The PDK used here is ASAP7 with modified .lib files: the timing, capacitance and power values were changed, while the .lef, .gds and wire RC files are unchanged. All results below are for the modified .lib, and differ from what the original PDK gives.

==> src/rtl/gf_mult_feeder.sv <==
// gf_mult_feeder: command FIFO and sequencer in front of the gf_mult GF(2^8) unit.
// Commands are queued, issued one at a time through gf_mult's trigger/PENDING
// handshake, and the results are returned in command order on a valid/ready port.
`timescale 1ns/1ps
module gf_mult_feeder #(
  parameter int unsigned DEPTH    = 4,
  parameter int unsigned IO_WIDTH = 8
) (
  input  logic                     clk_i,
  input  logic                     rst_ni,
  input  logic                     cmd_valid_i,
  output logic                     cmd_ready_o,
  input  logic [IO_WIDTH-1:0]      cmd_a_i,
  input  logic [IO_WIDTH-1:0]      cmd_b_i,
  input  logic                     cmd_op_i,
  output logic                     rsp_valid_o,
  input  logic                     rsp_ready_i,
  output logic [IO_WIDTH-1:0]      rsp_data_o,
  output logic                     rsp_op_o,
  output logic                     mult_trigger_o,
  output logic [IO_WIDTH-1:0]      mult_op_a_o,
  output logic [IO_WIDTH-1:0]      mult_op_b_o,
  output logic                     mult_op_select_o,
  input  logic [IO_WIDTH-1:0]      mult_result_i,
  input  logic                     mult_status_i,
  output logic [$clog2(DEPTH):0]   fifo_level_o,
  output logic                     busy_o,
  output logic                     err_o,
  input  logic                     err_clr_i
);

  localparam int unsigned PW = $clog2(DEPTH);
  localparam int unsigned LW = PW + 1;
  localparam int unsigned EW = 2 * IO_WIDTH + 1;

  // gf_mult status encoding (IDLE / PENDING)
  typedef enum logic {
    ST_IDLE    = 1'b0,
    ST_PENDING = 1'b1
  } status_e;

  typedef enum logic [2:0] {
    S_IDLE,
    S_TRIG,
    S_WAIT,
    S_CAPT,
    S_RESP
  } state_e;

  state_e              state_q, state_d;
  status_e             status;

  logic [EW-1:0]       mem [DEPTH];
  logic [PW-1:0]       wptr_q, rptr_q;
  logic [LW-1:0]       level_q, level_d;
  logic                ready_q;
  logic                push, pop;
  logic                capture, rsp_done, err_set;
  logic [EW-1:0]       head;

  logic [IO_WIDTH-1:0] op_a_q, op_b_q;
  logic                op_sel_q;
  logic [IO_WIDTH-1:0] rsp_data_q;
  logic                rsp_op_q, rsp_valid_q;
  logic                err_q;

  assign status = status_e'(mult_status_i);
  assign push   = cmd_valid_i & ready_q;
  assign head   = mem[rptr_q];

  // Next FIFO occupancy; simultaneous push and pop leave it unchanged
  always_comb begin
    level_d = level_q;
    if (push && !pop) begin
      level_d = level_q + LW'(1);
    end else if (!push && pop) begin
      level_d = level_q - LW'(1);
    end
  end

  // FIFO storage; contents need no reset since level/pointers gate all reads
  always_ff @(posedge clk_i) begin
    if (push) begin
      mem[wptr_q] <= {cmd_op_i, cmd_a_i, cmd_b_i};
    end
  end

  // FIFO pointers, level and registered ready (held low while in reset)
  always_ff @(posedge clk_i or negedge rst_ni) begin
    if (!rst_ni) begin
      wptr_q  <= '0;
      rptr_q  <= '0;
      level_q <= '0;
      ready_q <= 1'b0;
    end else begin
      if (push) wptr_q <= wptr_q + PW'(1);
      if (pop)  rptr_q <= rptr_q + PW'(1);
      level_q <= level_d;
      ready_q <= (level_d != LW'(DEPTH));
    end
  end

  // Sequencer state register
  always_ff @(posedge clk_i or negedge rst_ni) begin
    if (!rst_ni) begin
      state_q <= S_IDLE;
    end else begin
      state_q <= state_d;
    end
  end

  // Sequencer next state and per-state control strobes
  always_comb begin
    state_d  = state_q;
    pop      = 1'b0;
    capture  = 1'b0;
    rsp_done = 1'b0;
    err_set  = 1'b0;
    case (state_q)
      S_IDLE: begin
        if (level_q != '0) begin
          pop     = 1'b1;
          state_d = S_TRIG;
        end
      end
      S_TRIG: state_d = S_WAIT;
      S_WAIT: begin
        if (status == ST_PENDING) begin
          state_d = S_CAPT;
        end else begin
          err_set = 1'b1;
          state_d = S_IDLE;
        end
      end
      S_CAPT: begin
        if (status != ST_IDLE) err_set = 1'b1;
        capture = 1'b1;
        state_d = S_RESP;
      end
      S_RESP: begin
        if (rsp_ready_i) begin
          rsp_done = 1'b1;
          // chain straight into the next op to sustain one op per 4 cycles
          if (level_q != '0) begin
            pop     = 1'b1;
            state_d = S_TRIG;
          end else begin
            state_d = S_IDLE;
          end
        end
      end
      default: state_d = S_IDLE;
    endcase
  end

  // Operand registers loaded on pop; they alone drive the gf_mult operand ports
  always_ff @(posedge clk_i or negedge rst_ni) begin
    if (!rst_ni) begin
      op_a_q   <= '0;
      op_b_q   <= '0;
      op_sel_q <= 1'b0;
    end else if (pop) begin
      {op_sel_q, op_a_q, op_b_q} <= head;
    end
  end

  // Response holding register: captured in S_CAPT, released on handshake
  always_ff @(posedge clk_i or negedge rst_ni) begin
    if (!rst_ni) begin
      rsp_data_q  <= '0;
      rsp_op_q    <= 1'b0;
      rsp_valid_q <= 1'b0;
    end else if (capture) begin
      rsp_data_q  <= mult_result_i;
      rsp_op_q    <= op_sel_q;
      rsp_valid_q <= 1'b1;
    end else if (rsp_done) begin
      rsp_valid_q <= 1'b0;
    end
  end

  // Sticky protocol error; a new error outranks a clear in the same cycle
  always_ff @(posedge clk_i or negedge rst_ni) begin
    if (!rst_ni) begin
      err_q <= 1'b0;
    end else if (err_set) begin
      err_q <= 1'b1;
    end else if (err_clr_i) begin
      err_q <= 1'b0;
    end
  end

  assign cmd_ready_o      = ready_q;
  assign rsp_valid_o      = rsp_valid_q;
  assign rsp_data_o       = rsp_data_q;
  assign rsp_op_o         = rsp_op_q;
  assign mult_trigger_o   = (state_q == S_TRIG);
  assign mult_op_a_o      = op_a_q;
  assign mult_op_b_o      = op_b_q;
  assign mult_op_select_o = op_sel_q;
  assign fifo_level_o     = level_q;
  assign busy_o           = (state_q != S_IDLE) || (level_q != '0);
  assign err_o            = err_q;

endmodule

==> config.mk <==
export PLATFORM = asap7
export DESIGN_NAME = gf_mult_feeder
export DESIGN_NICKNAME = d
export VERILOG_FILES = /design/src/rtl/gf_mult_feeder.sv
export SDC_FILE = /design/constraint.sdc
export NUM_CORES = 1
export LEC_CHECK = 0
export ABC_CLOCK_PERIOD_IN_PS = 230
export BUFFER_PORTS_ARGS = -buffer_cell BUFx2_ASAP7_75t_R
export CORE_ASPECT_RATIO = 0.5
export CORE_MARGIN = 2
export CORE_UTILIZATION = 40
export CORNER = TC
export CTS_CLUSTER_SIZE = 30
export DETAILED_ROUTE_END_ITERATION = 12
export GPL_TIMING_DRIVEN = 1
export PLACE_DENSITY = 0.62
export SYNTH_ARGS = -nofsm -noshare
export SYNTH_HDL_FRONTEND = slang
export SYNTH_SLANG_ARGS = --single-unit
export TC_NLDM_LIB_FILES = /design/modified/asap7sc7p5t_AO_RVT_TT_nldm_211120.lib /design/modified/asap7sc7p5t_INVBUF_RVT_TT_nldm_220122.lib /design/modified/asap7sc7p5t_OA_RVT_TT_nldm_211120.lib /design/modified/asap7sc7p5t_SIMPLE_RVT_TT_nldm_211120.lib /design/modified/asap7sc7p5t_SEQ_RVT_TT_nldm_220123.lib
==> constraint.sdc <==
# times in ps, capacitances in fF
create_clock -name clk_i -period 230 [get_ports clk_i]
set_input_delay 34.5 -clock clk_i [delete_from_list [all_inputs] [get_ports clk_i]]
set_output_delay 34.5 -clock clk_i [all_outputs]
set_load 10 [all_outputs]
==> asap7_excerpts/config.mk <==
# From asap7/config.mk (excerpt)
# The design's config.mk overrides what is set with ?=.
export DONT_USE_CELLS          = *x1p*_ASAP7* *xp*_ASAP7*
export DONT_USE_CELLS          += SDF* ICG*
export MIN_ROUTING_LAYER       ?= M2
export MIN_CLK_ROUTING_LAYER   ?= M4
export MAX_ROUTING_LAYER       ?= M7
==> asap7_excerpts/tech.lef <==
# From asap7/lef/asap7_tech_1x_201209.lef (excerpt)
LAYER M2
  TYPE ROUTING ;
  DIRECTION HORIZONTAL ;
  WIDTH 0.018 ;
  PITCH 0.045 0.036 ;
END M2
LAYER M3
  TYPE ROUTING ;
  DIRECTION VERTICAL ;
  PITCH 0.036 ;
  WIDTH 0.018 ;
END M3
LAYER M4
  TYPE ROUTING ;
  DIRECTION HORIZONTAL ;
  PITCH 0.048 ;
  WIDTH 0.024 ;
END M4
LAYER M5
  TYPE ROUTING ;
  DIRECTION VERTICAL ;
  PITCH 0.048 ;
  WIDTH 0.024 ;
END M5
LAYER M6
  TYPE ROUTING ;
  DIRECTION HORIZONTAL ;
  PITCH 0.064 ;
  WIDTH 0.032 ;
END M6
LAYER M7
  TYPE ROUTING ;
  DIRECTION VERTICAL ;
  PITCH 0.064 ;
  WIDTH 0.032 ;
  TYPE ROUTING ;
  DIRECTION VERTICAL ;
END M7
# From asap7/lef/asap7sc7p5t_28_R_1x_220121a.lef (excerpt)
SITE asap7sc7p5t
  CLASS CORE ;
  SIZE 0.054 BY 0.270 ;
END asap7sc7p5t
==> asap7_excerpts/setRC.tcl <==
# From asap7/setRC.tcl (excerpt)
# Resistance in kohm and capacitance in fF, per um of wire. Final timing uses extracted values instead.
set_layer_rc -layer M2 -resistance 4.62311E-02 -capacitance 1.84542E-01
set_layer_rc -layer M3 -resistance 3.63251E-02 -capacitance 1.53955E-01
set_layer_rc -layer M4 -resistance 2.03083E-02 -capacitance 1.89434E-01
set_layer_rc -layer M5 -resistance 1.93005E-02 -capacitance 1.71593E-01
set_layer_rc -layer M6 -resistance 1.18619E-02 -capacitance 1.76146E-01
set_layer_rc -layer M7 -resistance 1.25311E-02 -capacitance 1.47030E-01
set_wire_rc -signal -resistance 3.23151E-02 -capacitance 1.73323E-01
set_wire_rc -clock -resistance 5.13971E-02 -capacitance 1.44549E-01
==> asap7_excerpts/modified/cells.lib <==
/* modified .lib: these are not the original PDK's values */
/* An excerpt, not the whole library; the values are the modified ones that the flow read. It holds,
   for a selection of cell families, the type with the most instances after synthesis (run 1). Some
   cells of the worst setup path after layout (run 1) are included. Delay tables are given for some
   arcs of that path, cut to the rows and columns near its slews and loads. Of an arc's conditions,
   only those that set its delay on the path are kept. The other tables are samples, cut to their
   first index points. Units and nominal conditions, the same in each file, are given once. Other
   cells, attributes and tables are omitted. */
/* /design/modified/asap7sc7p5t_AO_RVT_TT_nldm_211120.lib (modified) */
library (asap7sc7p5t_AO_RVT_TT_nldm_211120) {
  delay_model : table_lookup;
  capacitive_load_unit (1,ff);
  leakage_power_unit : "1pW";
  time_unit : "1ps";
  voltage_unit : "1V";
  nom_voltage : 0.7;
  lu_table_template (delay_template_7x7_x1) {
    variable_1 : input_net_transition;
    variable_2 : total_output_net_capacitance;
  }
  cell (AO21x1_ASAP7_75t_R) {
    area : 0.08748;
    leakage_power () {
      value : 118.906;
    }
    pin (Y) {
      direction : output;
      function : "(A1 * A2) + (B)";
      timing () {
        related_pin : "A1";
        timing_sense : positive_unate;
        timing_type : combinational;
        cell_rise (delay_template_7x7_x1) {
          index_1 ("5, 10, 20");
          index_2 ("0.72, 1.44, 2.88");
          values ( \
            "11.4434, 13.6894, 17.7707", \
            "12.2038, 14.4487, 18.5263", \
            "13.6005, 15.8478, 19.9337" \
          );
        }
      }
    }
    pin (A1) {
      direction : input;
      capacitance : 0.494862;
      rise_capacitance : 0.494862;
      fall_capacitance : 0.487256;
    }
    pin (A2) {
      direction : input;
      capacitance : 0.507318;
      rise_capacitance : 0.507318;
      fall_capacitance : 0.506953;
    }
    pin (B) {
      direction : input;
      capacitance : 0.507956;
      rise_capacitance : 0.502414;
      fall_capacitance : 0.507956;
    }
  }
}
/* /design/modified/asap7sc7p5t_INVBUF_RVT_TT_nldm_220122.lib (modified) */
library (asap7sc7p5t_INVBUF_RVT_TT_nldm_211120) {
  lu_table_template (delay_template_7x7_x1) {
    variable_1 : input_net_transition;
    variable_2 : total_output_net_capacitance;
  }
  cell (BUFx2_ASAP7_75t_R) {
    area : 0.0729;
    leakage_power () {
      value : 124.148;
    }
    pin (Y) {
      direction : output;
      function : "A";
    }
    pin (A) {
      direction : input;
      capacitance : 0.699905;
      rise_capacitance : 0.699905;
      fall_capacitance : 0.699841;
    }
  }
  cell (BUFx6f_ASAP7_75t_R) {
    area : 0.1458;
    pin (Y) {
      direction : output;
      function : "A";
      timing () {
        related_pin : "A";
        timing_sense : positive_unate;
        timing_type : combinational;
        cell_fall (delay_template_7x7_x1) {
          index_1 ("5, 10, 20, 40");
          index_2 ("46.08, 92.16");
          values ( \
            "24.4279, 39.3562", \
            "25.5172, 40.4554", \
            "27.5871, 42.4965", \
            "31.2996, 46.284" \
          );
        }
      }
    }
    pin (A) {
      direction : input;
      capacitance : 1.57576;
      rise_capacitance : 1.57421;
      fall_capacitance : 1.57576;
    }
  }
  cell (INVx1_ASAP7_75t_R) {
    area : 0.04374;
    leakage_power () {
      value : 40.927;
    }
    pin (Y) {
      direction : output;
      function : "!A";
      timing () {
        related_pin : "A";
        timing_sense : negative_unate;
        timing_type : combinational;
        cell_rise (delay_template_7x7_x1) {
          index_1 ("5, 10, 20");
          index_2 ("0.72, 1.44");
          values ( \
            "4.97315, 7.0857", \
            "6.26354, 8.36345", \
            "8.3471, 10.9934" \
          );
        }
      }
    }
    pin (A) {
      direction : input;
      capacitance : 0.712917;
      rise_capacitance : 0.712917;
      fall_capacitance : 0.712594;
    }
  }
}
/* /design/modified/asap7sc7p5t_OA_RVT_TT_nldm_211120.lib (modified) */
library (asap7sc7p5t_OA_RVT_TT_nldm_211120) {
  lu_table_template (delay_template_7x7_x1) {
    variable_1 : input_net_transition;
    variable_2 : total_output_net_capacitance;
  }
  power_lut_template (power_template_7x7_x1) {
    variable_1 : input_transition_time;
    variable_2 : total_output_net_capacitance;
  }
  cell (OA211x2_ASAP7_75t_R) {
    area : 0.11664;
    pin (Y) {
      direction : output;
      function : "(A1 * B * C) + (A2 * B * C)";
      timing () {
        related_pin : "B";
        timing_sense : positive_unate;
        timing_type : combinational;
        when : "(A1 * !A2 * C)";
        cell_rise (delay_template_7x7_x1) {
          index_1 ("10, 20, 40");
          index_2 ("1.44, 2.88");
          values ( \
            "26.47, 30.3635", \
            "28.7183, 32.6099", \
            "33.1587, 36.9786" \
          );
        }
      }
    }
    pin (A1) {
      direction : input;
      capacitance : 0.483211;
      rise_capacitance : 0.478292;
      fall_capacitance : 0.483211;
    }
    pin (A2) {
      direction : input;
      capacitance : 0.511739;
      rise_capacitance : 0.511484;
      fall_capacitance : 0.511739;
    }
    pin (B) {
      direction : input;
      capacitance : 0.389874;
      rise_capacitance : 0.389874;
      fall_capacitance : 0.383674;
    }
    pin (C) {
      direction : input;
      capacitance : 0.400409;
      rise_capacitance : 0.400409;
      fall_capacitance : 0.391897;
    }
  }
  cell (OA21x2_ASAP7_75t_R) {
    area : 0.10206;
    leakage_power () {
      value : 115.584;
    }
    pin (Y) {
      direction : output;
      function : "(A1 * B) + (A2 * B)";
      internal_power () {
        related_pin : "B";
        when : "(!A1 * A2)";
        rise_power (power_template_7x7_x1) {
          index_1 ("5, 10");
          index_2 ("1.44, 2.88");
          values ( \
            "0.135589, 0.142142", \
            "0.132699, 0.139053" \
          );
        }
      }
    }
    pin (A1) {
      direction : input;
      capacitance : 0.549137;
      rise_capacitance : 0.541674;
      fall_capacitance : 0.549137;
    }
    pin (A2) {
      direction : input;
      capacitance : 0.579042;
      rise_capacitance : 0.578085;
      fall_capacitance : 0.579042;
    }
    pin (B) {
      direction : input;
      capacitance : 0.566927;
      rise_capacitance : 0.566927;
      fall_capacitance : 0.55946;
    }
  }
}
/* /design/modified/asap7sc7p5t_SIMPLE_RVT_TT_nldm_211120.lib (modified) */
library (asap7sc7p5t_SIMPLE_RVT_TT_nldm_211120) {
  lu_table_template (delay_template_7x7_x1) {
    variable_1 : input_net_transition;
    variable_2 : total_output_net_capacitance;
  }
  power_lut_template (power_template_7x7_x1) {
    variable_1 : input_transition_time;
    variable_2 : total_output_net_capacitance;
  }
  cell (AND3x1_ASAP7_75t_R) {
    area : 0.08748;
    leakage_power () {
      value : 62.4712;
    }
    pin (Y) {
      direction : output;
      function : "(A * B * C)";
      timing () {
        related_pin : "A";
        timing_sense : positive_unate;
        timing_type : combinational;
        cell_rise (delay_template_7x7_x1) {
          index_1 ("5, 10");
          index_2 ("0.72, 1.44");
          values ( \
            "13.361, 15.6682", \
            "14.1514, 16.4875" \
          );
        }
      }
    }
    pin (A) {
      direction : input;
      capacitance : 0.542575;
      rise_capacitance : 0.541974;
      fall_capacitance : 0.542575;
    }
    pin (B) {
      direction : input;
      capacitance : 0.508774;
      rise_capacitance : 0.508774;
      fall_capacitance : 0.497813;
    }
    pin (C) {
      direction : input;
      capacitance : 0.508107;
      rise_capacitance : 0.508107;
      fall_capacitance : 0.496135;
    }
  }
  cell (NAND2x1_ASAP7_75t_R) {
    area : 0.08748;
    leakage_power () {
      value : 103.096;
    }
    pin (Y) {
      direction : output;
      function : "(!A) + (!B)";
      timing () {
        related_pin : "A";
        timing_sense : negative_unate;
        timing_type : combinational;
        cell_rise (delay_template_7x7_x1) {
          index_1 ("160, 320");
          index_2 ("0.72, 1.44");
          values ( \
            "38.0072, 45.2636", \
            "53.9899, 63.5614" \
          );
        }
      }
      internal_power () {
        related_pin : "B";
        rise_power (power_template_7x7_x1) {
          index_1 ("5, 10");
          index_2 ("0.72, 1.44, 2.88");
          values ( \
            "0.153177, 0.15927, 0.164205", \
            "0.147151, 0.151925, 0.157447" \
          );
        }
      }
    }
    pin (A) {
      direction : input;
      capacitance : 1.22783;
      rise_capacitance : 1.22783;
      fall_capacitance : 1.18292;
    }
    pin (B) {
      direction : input;
      capacitance : 1.22801;
      rise_capacitance : 1.22617;
      fall_capacitance : 1.22801;
    }
  }
  cell (NOR2x1_ASAP7_75t_R) {
    area : 0.08748;
    leakage_power () {
      value : 50.0583;
    }
    pin (Y) {
      direction : output;
      function : "(!A * !B)";
      timing () {
        related_pin : "A";
        timing_sense : negative_unate;
        timing_type : combinational;
        cell_rise (delay_template_7x7_x1) {
          index_1 ("5, 10, 20");
          index_2 ("0.72, 1.44");
          values ( \
            "9.02126, 11.7484", \
            "10.4828, 13.2314", \
            "12.8032, 15.8618" \
          );
        }
      }
    }
    pin (A) {
      direction : input;
      capacitance : 1.05143;
      rise_capacitance : 1.01193;
      fall_capacitance : 1.05143;
    }
    pin (B) {
      direction : input;
      capacitance : 1.06804;
      rise_capacitance : 1.06804;
      fall_capacitance : 1.06545;
    }
  }
  cell (OR3x1_ASAP7_75t_R) {
    area : 0.08748;
    leakage_power () {
      value : 72.1141;
    }
    pin (Y) {
      direction : output;
      function : "(A) + (B) + (C)";
      timing () {
        related_pin : "B";
        timing_sense : positive_unate;
        timing_type : combinational;
        cell_rise (delay_template_7x7_x1) {
          index_1 ("5, 10, 20, 40");
          index_2 ("0.72, 1.44, 2.88");
          values ( \
            "10.0996, 12.3434, 16.6014", \
            "11.3617, 13.6018, 17.8651", \
            "13.5754, 15.831, 20.105", \
            "16.6059, 18.8841, 23.1973" \
          );
        }
      }
    }
    pin (A) {
      direction : input;
      capacitance : 0.668405;
      rise_capacitance : 0.668405;
      fall_capacitance : 0.666036;
    }
    pin (B) {
      direction : input;
      capacitance : 0.62496;
      rise_capacitance : 0.61217;
      fall_capacitance : 0.62496;
    }
    pin (C) {
      direction : input;
      capacitance : 0.625283;
      rise_capacitance : 0.611299;
      fall_capacitance : 0.625283;
    }
  }
  cell (TIEHIx1_ASAP7_75t_R) {
    area : 0.04374;
    leakage_power () {
      value : 0.517331;
    }
    pin (H) {
      direction : output;
      function : "1";
    }
  }
  cell (XNOR2x2_ASAP7_75t_R) {
    area : 0.16038;
    leakage_power () {
      value : 175.037;
    }
    pin (Y) {
      direction : output;
      function : "(A * B) + (!A * !B)";
      timing () {
        related_pin : "A";
        timing_sense : positive_unate;
        timing_type : combinational;
        when : "B";
        cell_rise (delay_template_7x7_x1) {
          index_1 ("5, 10, 20");
          index_2 ("1.44, 2.88, 5.76");
          values ( \
            "20.78, 24.287, 30.3094", \
            "21.8756, 25.3821, 31.4058", \
            "24.009, 27.5038, 33.5051" \
          );
        }
      }
    }
    pin (A) {
      direction : input;
      capacitance : 0.924022;
      rise_capacitance : 0.919973;
      fall_capacitance : 0.924022;
    }
    pin (B) {
      direction : input;
      capacitance : 0.893331;
      rise_capacitance : 0.893331;
      fall_capacitance : 0.793982;
    }
  }
}
/* /design/modified/asap7sc7p5t_SEQ_RVT_TT_nldm_220123.lib (modified) */
library (asap7sc7p5t_SEQ_RVT_TT_nldm_220123) {
  lu_table_template (delay_template_7x7) {
    variable_1 : input_net_transition;
    variable_2 : total_output_net_capacitance;
  }
  power_lut_template (passive_power_template_7x1) {
    variable_1 : input_transition_time;
  }
  cell (DFFASRHQNx1_ASAP7_75t_R) {
    area : 0.37908;
    pin (QN) {
      direction : output;
      function : "IQN";
      timing () {
        related_pin : "CLK";
        timing_sense : non_unate;
        timing_type : rising_edge;
        cell_fall (delay_template_7x7) {
          index_1 ("5, 10, 20, 40");
          index_2 ("1.44, 2.88");
          values ( \
            "37.2051, 43.0183", \
            "38.3091, 44.1251", \
            "40.4588, 46.276", \
            "44.0844, 49.9033" \
          );
        }
      }
    }
    pin (CLK) {
      direction : input;
      capacitance : 0.435125;
      rise_capacitance : 0.435125;
      fall_capacitance : 0.43343;
    }
    pin (D) {
      direction : input;
      capacitance : 0.527978;
      rise_capacitance : 0.527978;
      fall_capacitance : 0.52523;
    }
    pin (RESETN) {
      direction : input;
      capacitance : 0.695403;
      rise_capacitance : 0.695403;
      fall_capacitance : 0.693085;
    }
    pin (SETN) {
      direction : input;
      capacitance : 1.01468;
      rise_capacitance : 1.01261;
      fall_capacitance : 1.01468;
    }
    ff (IQN,IQNN) {
      clear : "!SETN";
      clocked_on : "CLK";
      next_state : "!D";
      preset : "!RESETN";
    }
  }
  cell (DFFHQNx1_ASAP7_75t_R) {
    area : 0.2916;
    leakage_power () {
      value : 271.09;
    }
    pin (QN) {
      direction : output;
      function : "IQN";
    }
    pin (CLK) {
      direction : input;
      capacitance : 0.446252;
      rise_capacitance : 0.445999;
      fall_capacitance : 0.446252;
      internal_power () {
        when : "(!D * !QN)";
        fall_power (passive_power_template_7x1) {
          index_1 ("5, 10, 20");
          values ( \
            "0.700081, 0.695894, 0.688697" \
          );
        }
      }
    }
    pin (D) {
      direction : input;
      capacitance : 0.525293;
      rise_capacitance : 0.525293;
      fall_capacitance : 0.522364;
    }
    ff (IQN,IQNN) {
      clocked_on : "CLK";
      next_state : "!D";
    }
  }
}
The following results are with the modified .lib, not the original.
* After elaboration in Yosys (flattened, before gate mapping)
Memories as Yosys holds them, arrays and structs flattened. A register that Yosys moved wholly into a read port is not among the register bits.
Index checks and enable logic that the tools add are counted.
** Storage, ports and cells
- RAM bits :: 68
- Word-level logic and storage cells :: 56
- Bits in registers :: 22
- Output and inout port bits :: 34
- Memories :: 1
- Bits of input ports :: 31
** Cells by class
- Multiplexer cells :: 22
- Reductions and logical operators :: 12
- Eq/ne operators :: 7
- Bitwise gates (word level) :: 1
- Add/sub/neg operators :: 4
** Memories
- mem :: depth 4, bits a word 17, read ports 1, clocked after Yosys merged registers in 1, wr ports 1, RTL line 53 : logic [EW-1:0] mem [DEPTH];
** Operator list (number)
- $pmux W3 S5 :: 1
- $mux W1 :: 14
- $mux W3 :: 4
- $eq A3 B2 Y1 const B :: 2
- $reduce_bool A3 Y1 :: 2
- $add A2 B1 Y2 const B :: 2
- $ne A2 B2 Y1 const B :: 2
- $pmux W1 S2 :: 2
- $reduce_bool A2 Y1 :: 2
- $add A3 B1 Y3 const B :: 1
- $eq A3 B1 Y1 const B :: 1
- $eq A3 B3 Y1 const B :: 1
- $logic_not A1 Y1 :: 3
- $logic_not A3 Y1 :: 1
- $ne A3 B3 Y1 const B :: 1
- $sub A3 B1 Y3 const B :: 1
- $logic_and A1 B1 Y1 :: 2
- $mux W2 :: 1
- $reduce_and A2 Y1 :: 1
- $and A1 B1 Y1 :: 1
- $logic_or A1 B1 Y1 :: 1

* Longest topological paths before layout
Gate-level depths: netlist (run 1).
- Word-level depth :: 8
- Depth in mapped cells :: 6
- Mapped depth without buffers :: 4

* Worst setup path after synthesis (run 1)
OpenSTA, ideal clock, no wires.
- Path kind :: reg-to-reg
- Start point :: register ready_q, in the netlist cmd_ready_o
- End point :: memory mem[0][10] in the netlist's numbering
- Data arrival time :: 184.3 ps
- Clock period less this slack :: 187.5 ps
- Library setup time :: 3.2 ps
- Slack :: 42.5 ps
- Stages on the path, launching flop included :: 7
- Path buffers :: 2
- Data required time :: 226.8 ps
- Cell sequence :: DFFASRHQNx1 -> INVx1 -> AND4x1 -> BUFx2 -> BUFx2 -> NOR2x1 -> AO21x1
** On the way
- Word-level cells in the longest chain between the ends :: 3
** RTL lines
- start, declared :: RTL line 56 : logic ready_q;
- start signal, assigned :: RTL line 99 : ready_q <= (level_d != LW'(DEPTH));
- $and A1 B1 Y1 :: RTL line 68 : assign push = cmd_valid_i & ready_q;
- $mux W1 :: RTL line 83 : if (push) begin
- $mux W1 (implied by the code) :: RTL line 84 : mem[wptr_q] <= {cmd_op_i, cmd_a_i, cmd_b_i};
- end, declared :: RTL line 53
Every way passes these cells.

* Use of the excerpt's cells after synthesis (run 1)
** Cells by type
- INVx1 :: number 76, total area 3.324 sq um
- NAND2x1 :: number 71, total area 6.211 sq um
- DFFHQNx1 :: number 68, total area 19.829 sq um
- OA21x2 :: number 52, total area 5.307 sq um
- AO21x1 :: number 46, total area 4.024 sq um
- NOR2x1 :: number 46, total area 4.024 sq um
- DFFASRHQNx1 :: number 39, total area 14.784 sq um
- OA211x2 :: number 38, total area 4.432 sq um
- BUFx2 :: number 31, total area 2.260 sq um
- OR3x1 :: number 21, total area 1.837 sq um
- AND3x1 :: number 8, total area 0.700 sq um
- XNOR2x2 :: number 6, total area 0.962 sq um
- BUFx6f :: number 1, total area 0.146 sq um
- TIEHIx1 :: number 1, total area 0.044 sq um
- types not in the excerpt (13) :: number 22, total area 2.508 sq um
- all cells :: number 526, total area 70.392 sq um

* Slew, load and delay along the final worst setup path (run 1)
Extracted parasitics: loads include the wires, and delays are computed at the effective capacitance, not at the whole load.
** Start of the path
- Path kind :: reg-to-reg
- Clock arrival at the launching flip-flop :: 38.9 ps
** Arcs
- DFFASRHQNx1 :: arc CLK -> QN, transitions rise -> fall, input wire delay 0.0 ps, input transition 18.7 ps, fanout 1, output load 1.59 fF, cell delay 40.8 ps, arrival at the output 79.6 ps
- BUFx6f :: arc A -> Y, transitions fall -> fall, input wire delay 0.1 ps, input transition 18.4 ps, fanout 69, output load 66.52 fF, cell delay 15.8 ps, arrival at the output 95.5 ps
- NAND2x1 :: arc A -> Y, transitions fall -> rise, input wire delay 54.6 ps, input transition 171.2 ps, fanout 1, output load 0.49 fF, cell delay 36.8 ps, arrival at the output 186.9 ps
- OA211x2 :: arc B -> Y, transitions rise -> rise, input wire delay 0.0 ps, input transition 36.2 ps, fanout 1, output load 0.80 fF, cell delay 30.6 ps, arrival at the output 217.5 ps
- OR3x1 :: arc B -> Y, transitions rise -> rise, input wire delay 0.1 ps, input transition 15.1 ps, fanout 1, output load 0.62 fF, cell delay 12.2 ps, arrival at the output 229.8 ps
- OA21x2 :: arc B -> Y, transitions rise -> rise, input wire delay 0.0 ps, input transition 6.8 ps, fanout 1, output load 0.59 fF, cell delay 18.8 ps, arrival at the output 248.6 ps
** End of the path
- Data arrival time :: 248.7 ps
- Data required time :: 257.2 ps
- Slack :: 8.5 ps

The following results are with the modified .lib, not the original.
==> out/results.txt, run 1 <==
RSZ-0062 raised after global routing = no
post-layout util = 46.12%
maximum vdd drop = 10350 uV
M4 WL = 87 um
share of cells above drive strength 1 = 31.03%
post-synthesis sequential area ratio = 49.17%
cell area after layout = 79.11 um2
Placed Area = 77.14 um2
DR WL M3 = 549 um
max layer used = M5
Worst path slowest cell = DFFASRHQNx1
DR iter-0 viols = 61
endpoint class of the critical path = register
Final Instance Count excl. Fillers = 690
CTS clk-pin slew, worst paths = 19 ps
most frequent cells in the layout = INVx1 (76), NAND2x1 (71), DFFHQNx1 (68), BUFx2 (65), OA21x2 (52)
MaxCap Viol Count = 0
Setup CP Type = register to register
R2R Setup Slk = 8 ps
CTS buffer count = 9
Yosys cell types = 27
Overall Global Routing Usage = 5.181%
fin crit share = 96.31%
core box area = 171.5 um2
DRC violations left = 0
DPL Wire Length = 848.9 um
crit path time final = 221.5 ps
Worst Tran Pin Value = 179.8 ps
Post-Synthesis Cells = 526
Clock Latency Late Sink = 40 ps
synthesized area per cell = 0.1338 um2
worst setup path endpoint = mult_op_b_o[6]
cell area after technology mapping = 70.39 um2
power per standard cell area = 43500 nW/um2
Hold Crit Class = input pin to register
TNS Setup = 0 ps
outcome = complete, no violations
IO Port Bufs = 64
final wirelength = 1277 um
Chip Height = 13.38 um
final hold vios = 0
Rows = 34
IO Count = 65
reg-to-reg endpoint = mult_op_b_o[6]
setup bufs post-CTS = 0
FF-to-FF path depth = 5
die area = 304.5 um2
vias post-DR = 4519
Total Nets Final = 648
Fin Clk Skew = 3.739 ps
TritonCTS clock tree = done
Max Transition Viols Final = 0
Syn. warnings = 1
Die X-Extent = 22.76 um
CP startpoint kind = register
vias per inst = 6.549
Critical Path Source = rptr_q[1]
critical path fanouts, max = 69
Min-Delay Path Depth = 2
Lkg Pwr = 54.15 nW
RD Place Congestion = 0.5407
routed length per instance = 1.851 um
Worst Path Arrival = 249 ps
CTS H-Tree Depth = 3
Critical Path RT = 257 ps
M2 wire length = 586 um
antenna viol nets, final = 0
Max-slew headroom = 43.81%
RR Startpoint = rptr_q[1]
CTS Sinks = 107
initial core utilization = 41.04%
Root Buffer = BUFx4
PnR worst setup slack = 8.488 ps
DR pass1 iterations = 3
largest net degree at the start of global routing = 70
dpl ws = 33.42 ps
n_diodes = 0
WHS = 6.966 ps
clock buffer depth = 2
Layout area overhead = 12.39%
placed insts = 673
vias in the first global route = 4065
Final Power = 3.441 mW
gr ovfl total = 0
Critical Path Max Stage Delay = 41 ps
Final setup viols = 0
synthesized flop and latch total = 107
fmax = 4514 MHz
commonest non-fill, non-tap cell in the layout = INVx1
Fillers = 905
first-pass GRT wire length = 2045 um
cells along the critical path = BUFx6f -> NAND2x1 -> OA211x2 -> OR3x1 -> OA21x2
==> critical path, delay by kind of cell (launching register included) <==
kind / cells / cell delay (ps)
AO/OA/AOI/OAI: 2 / 49
AND/OR/NAND/NOR: 2 / 49
flip-flops: 1 / 41
buffers and inverters: 1 / 16
==> synth_stat cells <==
| cell | count | area share [%] |
|---|---|---|
| AND3x1 | 8 | 0.99 |
| AND5x1 | 1 | 0.17 |
| BUFx6f | 1 | 0.21 |
| BUFx2 | 31 | 3.2 |
| NAND2x2 | 1 | 0.21 |
| NAND3x1 | 1 | 0.23 |
| AND4x1 | 4 | 0.58 |
| AO32x1 | 1 | 0.17 |
| NOR2x1 | 46 | 5.7 |
| AOI211x1 | 1 | 0.25 |
| INVx1 | 76 | 4.7 |
| OAI22x1 | 1 | 0.21 |
| NAND2x1 | 71 | 8.8 |
| DFFHQNx1 | 68 | 28 |
| XNOR2x1 | 1 | 0.25 |
| BUFx3 | 1 | 0.12 |
| XNOR2x2 | 6 | 1.4 |
| AND2x2 | 5 | 0.62 |
| AO21x1 | 46 | 5.7 |
| AOI21x1 | 1 | 0.17 |
| TIEHIx1 | 1 | 0.062 |
| OR3x1 | 21 | 2.6 |
| OAI21x1 | 1 | 0.17 |
| OR4x1 | 3 | 0.43 |
| OA21x2 | 52 | 7.5 |
| DFFASRHQNx1 | 39 | 21 |
| OA211x2 | 38 | 6.3 |
==> cell families after synthesis <==
group	after synthesis	share of synthesized area [%]
AO/OA/AOI/OAI	141	20.51
XOR/XNOR	7	1.616
buffers and inverters	109	8.264
flip-flops	107	49.17
other	1	0.06214
AND/OR/NAND/NOR	161	20.38
==> cell type report <==
type | count | area (um2) | area share (%)
Multi-Input combinational cell | 309 | 29.92 | 37.82
Tie cell | 39 | 1.706 | 2.156
Clock inverter | 6 | 0.7727 | 0.9768
Timing Repair Buffer | 75 | 5.672 | 7.169
Clock buffer | 10 | 1.123 | 1.419
Tap cell | 68 | 1.983 | 2.506
Sequential cell | 107 | 34.61 | 43.75
Inverter | 76 | 3.324 | 4.202
==> worst min-delay path by stage <==
stage	start	end	slack [ps]
finish	mult_result_i[4]	rsp_data_o[4]	7
global route	mult_result_i[4]	rsp_data_o[4]	4
floorplan	rst_ni	cmd_ready_o	21
CTS	mult_result_i[4]	rsp_data_o[4]	5
global placement	err_o	err_o	38
detailed placement	rsp_valid_o	rsp_valid_o	39
==> power breakdown <==
| group | internal (mW) | switching [mW] |
|---|---|---|
| Clock | 0.104 | 0.193 |
| Sequential | 1.26 | 0.221 |
| Combinational | 0.708 | 0.957 |
| Total | 2.07 | 1.37 |
==> sequential cells by signal, summed over array words and instances, names as in the netlist <==
register	cells
cmd_ready_o	1
err_o	1
fifo_level_o	3
mem	68
mult_op_a_o	8
mult_op_b_o	8
mult_op_select_o	1
rptr_q	2
rsp_data_o	8
rsp_op_o	1
rsp_valid_o	1
state_q	3
wptr_q	2
==> per-layer routing <==
layer / vias up / track usage, %
M3: 180 / 9.302
M4: 49 / 1.883
M5: 0 / 1.576
M1: 1843 / -
M7: - / 0
M2: 2447 / 12.67
M6: 0 / 0
==> what timing repair did <==
action,in CTS,in global routing
endpoints found under the hold margin,1,0
hold buffers,1,0
gates resized for setup,0,0
setup endpoints to repair,0,0
Note: power is estimated with default switching activity, not from simulation.
==> inputs of run 2 (changes only) <==
--- a/config.mk
+++ b/config.mk
@@ -11,6 +11,8 @@
 export CORE_MARGIN = 2
 export CORE_UTILIZATION = 40
 export CORNER = TC
+export CTS_BUF_LIST = BUFx8_ASAP7_75t_R
+export CTS_CLUSTER_DIAMETER = 40
 export CTS_CLUSTER_SIZE = 30
 export DETAILED_ROUTE_END_ITERATION = 12
 export GPL_TIMING_DRIVEN = 1
The following results are with the modified .lib, not the original.
==> out/results.txt, run 2 (synthesis results as in run 1) <==
hold buffer count at cts = 0 (-1)
cells along the critical path = BUFx6f -> NAND2x1 -> OA211x2 -> OR3x1 -> OA21x2
Critical Path RT = 251 ps (-6 ps)
DPL Wire Length = 848.9 um (unchanged)
n_diodes = 0 (unchanged)
Final Power = 3.501 mW (+1.7%)
commonest non-fill, non-tap cell in the layout = INVx1
Overall Global Routing Usage = 5.228% (+0.048 points)
IO Count = 65 (unchanged)
most frequent cells in the layout = INVx1 (76), NAND2x1 (71), DFFHQNx1 (68), BUFx2 (64), OA21x2 (52)
routed length per instance = 1.852 um (about the same)
die area = 304.5 um2 (unchanged)
vias post-DR = 4507 (-0.27%)
CTS Sinks = 107 (unchanged)
Rows = 34 (unchanged)
maximum vdd drop = 11080 uV (+7.0%)
Die X-Extent = 22.76 um (unchanged)
initial core utilization = 41.04% (unchanged)
Clock Latency Late Sink = 34 ps (-7 ps)
endpoint class of the critical path = register
critical path fanouts, max = 69 (unchanged)
Critical Path Max Stage Delay = 39 ps (about the same)
vias per inst = 6.541 (-0.12%)
RD Place Congestion = 0.5407 (unchanged)
TritonCTS clock tree = done
internal power = 2.122 mW (+2.5%)
most flop-heavy register = mem
outcome = complete, no violations
clock buffer depth = 2 (unchanged)
NetSw = 1.379 mW (+0.53%)
gr ovfl total = 0 (unchanged)
CTS clk-pin slew, worst paths = 12 ps (-7 ps)
RSZ-0062 raised after global routing = no
first-pass GRT wire length = 2054 um (+0.44%)
Fin Clk Skew = 2.731 ps (-1.008 ps)
Max-slew headroom = 45.77% (+2.0 points)
post-layout util = 46.39% (+0.26 points)
IO Port Bufs = 64 (unchanged)
final wirelength = 1276 um (about the same)
DRC violations left = 0 (unchanged)
clock share of power = 10.0% (+1.4 points)
Worst Tran Pin Value = 173.5 ps (-6.276 ps)
Worst Path Arrival = 238 ps (-11 ps)
Sequential Power Share = 42.5% (-0.5 points)
core box area = 171.5 um2 (unchanged)
max FFs per register = 68 (unchanged)
Hold Crit Class = input pin to register
antenna viol nets, final = 0 (unchanged)
TNS Setup = 0 ps (unchanged)
Switching Fraction = 39.39% (-0.47 points)
Max Transition Viols Final = 0 (unchanged)
DR iter-0 viols = 82 (+34%)
largest net degree at the start of global routing = 70 (unchanged)
crit path time final = 216.3 ps (-5.252 ps)
Layout area overhead = 13.03%
MaxCap Viol Count = 0 (unchanged)
CTS resizes = 0 (unchanged)
CTS buffer count = 9 (unchanged)
vias in the first global route = 4081 (+0.39%)
Total Nets Final = 647 (-0.15%)
Worst path top cell family by delay = compound AO/OA/AOI/OAI gates
Root Buffer = BUFx8
Lkg Pwr = 54.84 nW (+1.3%)
combinational share of power = 47.5% (-0.9 points)
Setup CP Type = register to register
fin crit share = 94.03% (-2.3 points)
power per standard cell area = 44000 nW/um2 (+1.1%)
fmax = 4624 MHz (+2.4%)
share of cells above drive strength 1 = 30.92% (-0.11 points)
final hold vios = 0 (unchanged)
setup bufs post-CTS = 0 (unchanged)
DR pass1 iterations = 3 (unchanged)
Worst path slowest cell = DFFASRHQNx1
Final setup viols = 0 (unchanged)
Chip Height = 13.38 um (unchanged)
Fillers = 913 (+0.88%)
CTS H-Tree Depth = 3 (unchanged)
buffers and inverters on the worst path = 1 (unchanged)
CP startpoint kind = register
run 2: power by group through the flow:
stage | Sequential, mW | Clock [mW] | Combinational, mW
after floorplan | 1.49 | 0 | 1.48
after global placement | 1.50 | 0 | 1.66
after detailed placement | 1.50 | 0 | 1.67
after CTS | 1.49 | 0.358 | 1.68
after global routing | 1.50 | 0.374 | 1.75
final | 1.49 | 0.352 | 1.66
run 2: final timing paths:
check	startpoint	end	slack (ps)	cells after the start
max reg2reg	rptr_q[1]	mult_op_a_o[2]	14	5
min in group asynchronous	rst_ni	err_o	20	1
min	err_clr_i	err_o	7	2
max in group asynchronous	rst_ni	mult_op_a_o[3]	186	1
min reg2reg	rsp_valid_o	rsp_valid_o	39	1
max	rptr_q[1]	mult_op_a_o[2]	14	5
run 2: cell type report:
class	instances	area, um2	area share (%)
tie cells	39	1.706	2.144
well taps	68	1.983	2.492
clock buffers	9	1.575	1.979
flip-flops and latches	107	34.61	43.50
inverters	76	3.324	4.178
repair buffers	74	5.599	7.037
clock inverters	7	0.8456	1.063
multi-input cells	309	29.92	37.60
run 2: per-layer routing:
metal  vias to the layer above  wire length [um]  track usage, %
M1                        1841                 -               -
M5                           0                54           1.749
M2                        2450               588           12.69
M3                         165               548           9.371
M4                          51                84           1.870
M7                           -                 0               0
M6                           0                 0               0
run 2: through the flow:
step	hold slack, ps	setup WS [ps]	cells	instance area, um2
2_1_floorplan	20.96	42.55	564	72.05
3_3_place_gp	38.46	36.85	673	77.14
3_5_place_dp	39.30	33.42	673	77.14
4_1_cts	6.149	30.87	689	79.56
5_1_grt	6.822	22.53	689	79.56
6_report	7.188	13.74	689	79.56
==> inputs of run 3 (changes only) <==
--- a/config.mk
+++ b/config.mk
@@ -5,6 +5,7 @@
 export SDC_FILE = /design/constraint.sdc
 export NUM_CORES = 1
 export LEC_CHECK = 0
+export ABC_AREA = 1
 export ABC_CLOCK_PERIOD_IN_PS = 230
 export BUFFER_PORTS_ARGS = -buffer_cell BUFx2_ASAP7_75t_R
 export CORE_ASPECT_RATIO = 0.5
The following results are with the modified .lib, not the original.
==> out/results.txt, run 3 <==
top post-synthesis cells by count = AO21x1 (95), INVx1 (90), NOR2x1 (72)
Min-Delay Path Depth = 2 (unchanged)
Worst Tran Pin Value = 110.7 ps (-62.87 ps)
GR Util M2 = 13.21% (+0.52 points)
outcome = complete, no violations
first-pass GRT wire length = 2180 um (+6.1%)
DRC violations left = 0 (unchanged)
Yosys top cell by area = DFFHQNx1
most frequent cell after synthesis = AO21x1
post-synthesis async set-or-reset flop share = 36.45% (unchanged)
Die X-Extent = 22.94 um (+0.80%)
Max Transition Viols Final = 0 (unchanged)
initial core utilization = 41.48% (+0.44 points)
post-synthesis sequential area ratio = 48.23% (-0.94 points)
M3 Track Usage GR = 9.919% (+0.55 points)
Fin Clk Skew = 3.923 ps (+1.192 ps)
IO Count = 65 (unchanged)
FF-to-FF path depth = 6 (+1)
n_diodes = 0 (unchanged)
RR Startpoint = cmd_ready_o
Hold Crit Start = cmd_a_i[3]
MaxCap Viol Count = 0 (unchanged)
Worst Path Arrival = 168 ps (-69 ps)
grt M4 use = 1.668% (-0.20 points)
TritonCTS clock tree = done
PnR worst setup slack = 27.15 ps (+13.41 ps)
crit path time final = 202.8 ps (-13.41 ps)
DR pass1 iterations = 4 (+1)
ys flop type = DFFHQNx1
R2R Setup Slk = 48 ps (+34 ps)
die area = 309.1 um2 (+1.5%)
fin crit share = 88.20% (-5.8 points)
Clock Latency Late Sink = 35 ps (about the same)
Worst path slowest cell = DFFASRHQNx1
Yosys cell types = 30 (+11%)
Critical Path Max Stage Delay = 48 ps (+9 ps)
CTS resizes = 0 (unchanged)
endpoint class of the critical path = output port
cell area after technology mapping = 71.76 um2 (+1.9%)
Rows = 34 (unchanged)
TNS Setup = 0 ps (unchanged)
maximum vdd drop = 9710 uV (-12%)
Max-slew headroom = 65.42% (+20 points)
Chip Height = 13.47 um (+0.68%)
vias post-DR = 4544 (+0.82%)
largest net degree at the start of global routing = 52 (-26%)
routed length per instance = 1.916 um (+3.5%)
most flop-heavy register = mem
CP startpoint kind = register
vias per inst = 6.473 (-1.0%)
Syn. warnings = 1 (unchanged)
IO Port Bufs = 64 (unchanged)
Post-Synthesis Cells = 549 (+4.4%)
synthesized flop and latch total = 107 (unchanged)
top cells by area, synth = DFFHQNx1 (28%), DFFASRHQNx1 (21%), AO21x1 (12%)
Lkg Pwr = 56.08 nW (+2.3%)
most frequent cells in the layout = AO21x1 (95), INVx1 (91), NOR2x1 (72), DFFHQNx1 (68), BUFx2 (64)
CTS buffer count = 9 (unchanged)
power per standard cell area = 42090 nW/um2 (-4.3%)
RD Place Congestion = 0.5357 (-0.92%)
CTS clk-pin slew, worst paths = 14 ps (+2 ps)
Total Nets Final = 660 (+2.0%)
hold buffer count at cts = 0 (unchanged)
core box area = 173.0 um2 (+0.87%)
max FFs per register = 68 (unchanged)
Overall Global Routing Usage = 5.431% (+0.20 points)
share of cells above drive strength 1 = 25.08% (-5.8 points)
antenna viol nets, final = 0 (unchanged)
CTS H-Tree Depth = 3 (unchanged)
Hold Crit Class = input pin to register
DPL Wire Length = 947.2 um (+12%)
final hold vios = 0 (unchanged)
Root Buffer = BUFx8
fmax = 4930 MHz (+6.6%)
commonest non-fill, non-tap cell in the layout = AO21x1
vias in the first global route = 4251 (+4.2%)
critical path fanouts, max = 9 (-87%)
hold endpoint = mem[2][11]
setup bufs post-CTS = 0 (unchanged)
reg-to-reg endpoint = mem[0][12]
final wirelength = 1345 um (+5.4%)
top cell type's share of synthesized area = 27.63% (-0.54 points)
CTS Sinks = 107 (unchanged)
Layout area overhead = 11.21%
DR iter-0 viols = 114 (+39%)
gr ovfl total = 0 (unchanged)
RSZ-0062 raised after global routing = no
most used routing layer = M2
synthesized area per cell = 0.1307 um2 (-2.3%)
cells along the critical path = AND3x1 -> INVx2 -> OR4x1 -> BUFx2
Final setup viols = 0 (unchanged)
clock buffer depth = 2 (unchanged)
dpl ws = 51.58 ps (+18.16 ps)
Setup CP Type = register to output port
Critical Path RT = 196 ps (-56 ps)
run 3: changes by cell type after synthesis, sizes merged, moves of 12 or more:
cell   change
AND3      +30
OA21      -36
INV       +18
NOR2      +28
AND2      +27
AO21      +58
NAND2     -70
AO221     +13
OR3       -20
AOI21     +12
OA211     -38
run 3: kinds of logic (layout without fill, tap and decap cells):
family                 after synthesis  count (layout)  share of synthesized area (%)
XOR/XNOR                             7               7                          1.564
other                                1              39                        0.06095
buffers and inverters              132             179                          10.08
AND/OR/NAND/NOR                    151             151                          19.20
flip-flops                         107             107                          48.23
AO/OA/AOI/OAI                      151             151                          20.87
run 3: layout make-up:
cell class	count	area, um2
clock inverter	6	0.5103
tie	39	1.706
timing repair buffer	69	5.161
inverter	94	4.214
clock buffer	10	1.750
fill	929	93.20
sequential	107	34.61
tap	68	1.983
multi-input combinational	309	29.87
run 3: worst max-delay path by stage:
stage | startpoint | endpoint | slack (ps) | depth (start not counted)
floorplan | fifo_level_o[2] | cmd_ready_o | 60 | 6
detailed placement | rptr_q[0] | rptr_q[1] | 52 | 4
global route | fifo_level_o[0] | busy_o | 22 | 4
CTS | fifo_level_o[0] | busy_o | 27 | 4
finish | fifo_level_o[0] | busy_o | 27 | 4
global placement | cmd_ready_o | mem[0][14] | 55 | 6
run 3: critical path: cells and delay by family, from the launching register on:
family / cells / cell delay, ps
simple gates: 2 / 49
flops: 1 / 48
buf+inv: 2 / 34
run 3: per-layer routing:
layer,vias up,wire length (um),part of all wire [%]
M7,-,0,0
M6,0,0,0
M5,2,57,4.2
M4,49,90,6.7
M3,216,584,43
M2,2417,613,46
M1,1860,-,-
run 3: report_power, final:
part           internal, mW  total, mW  switching, mW
clock network         0.159      0.354          0.196
logic                 0.664       1.60          0.940
registers              1.24       1.40          0.165
run 3: through the flow:
| stage | hold slack (ps) | instance area, um2 | std cells | util, % | total power, mW |
|---|---|---|---|---|---|
| 2_1_floorplan | 20.96 | 73.42 | 587 | - | 2.890 |
| 5_1_grt | 14.00 | 79.81 | 702 | 46.13 | 3.485 |
| 6_report | 14.86 | 79.81 | 702 | 46.13 | 3.359 |
| 3_3_place_gp | 38.68 | 77.55 | 686 | 44.83 | 3.026 |
| 4_1_cts | 14.92 | 79.81 | 702 | 46.13 | 3.383 |
| 3_5_place_dp | 38.95 | 77.55 | 686 | 44.83 | 3.035 |
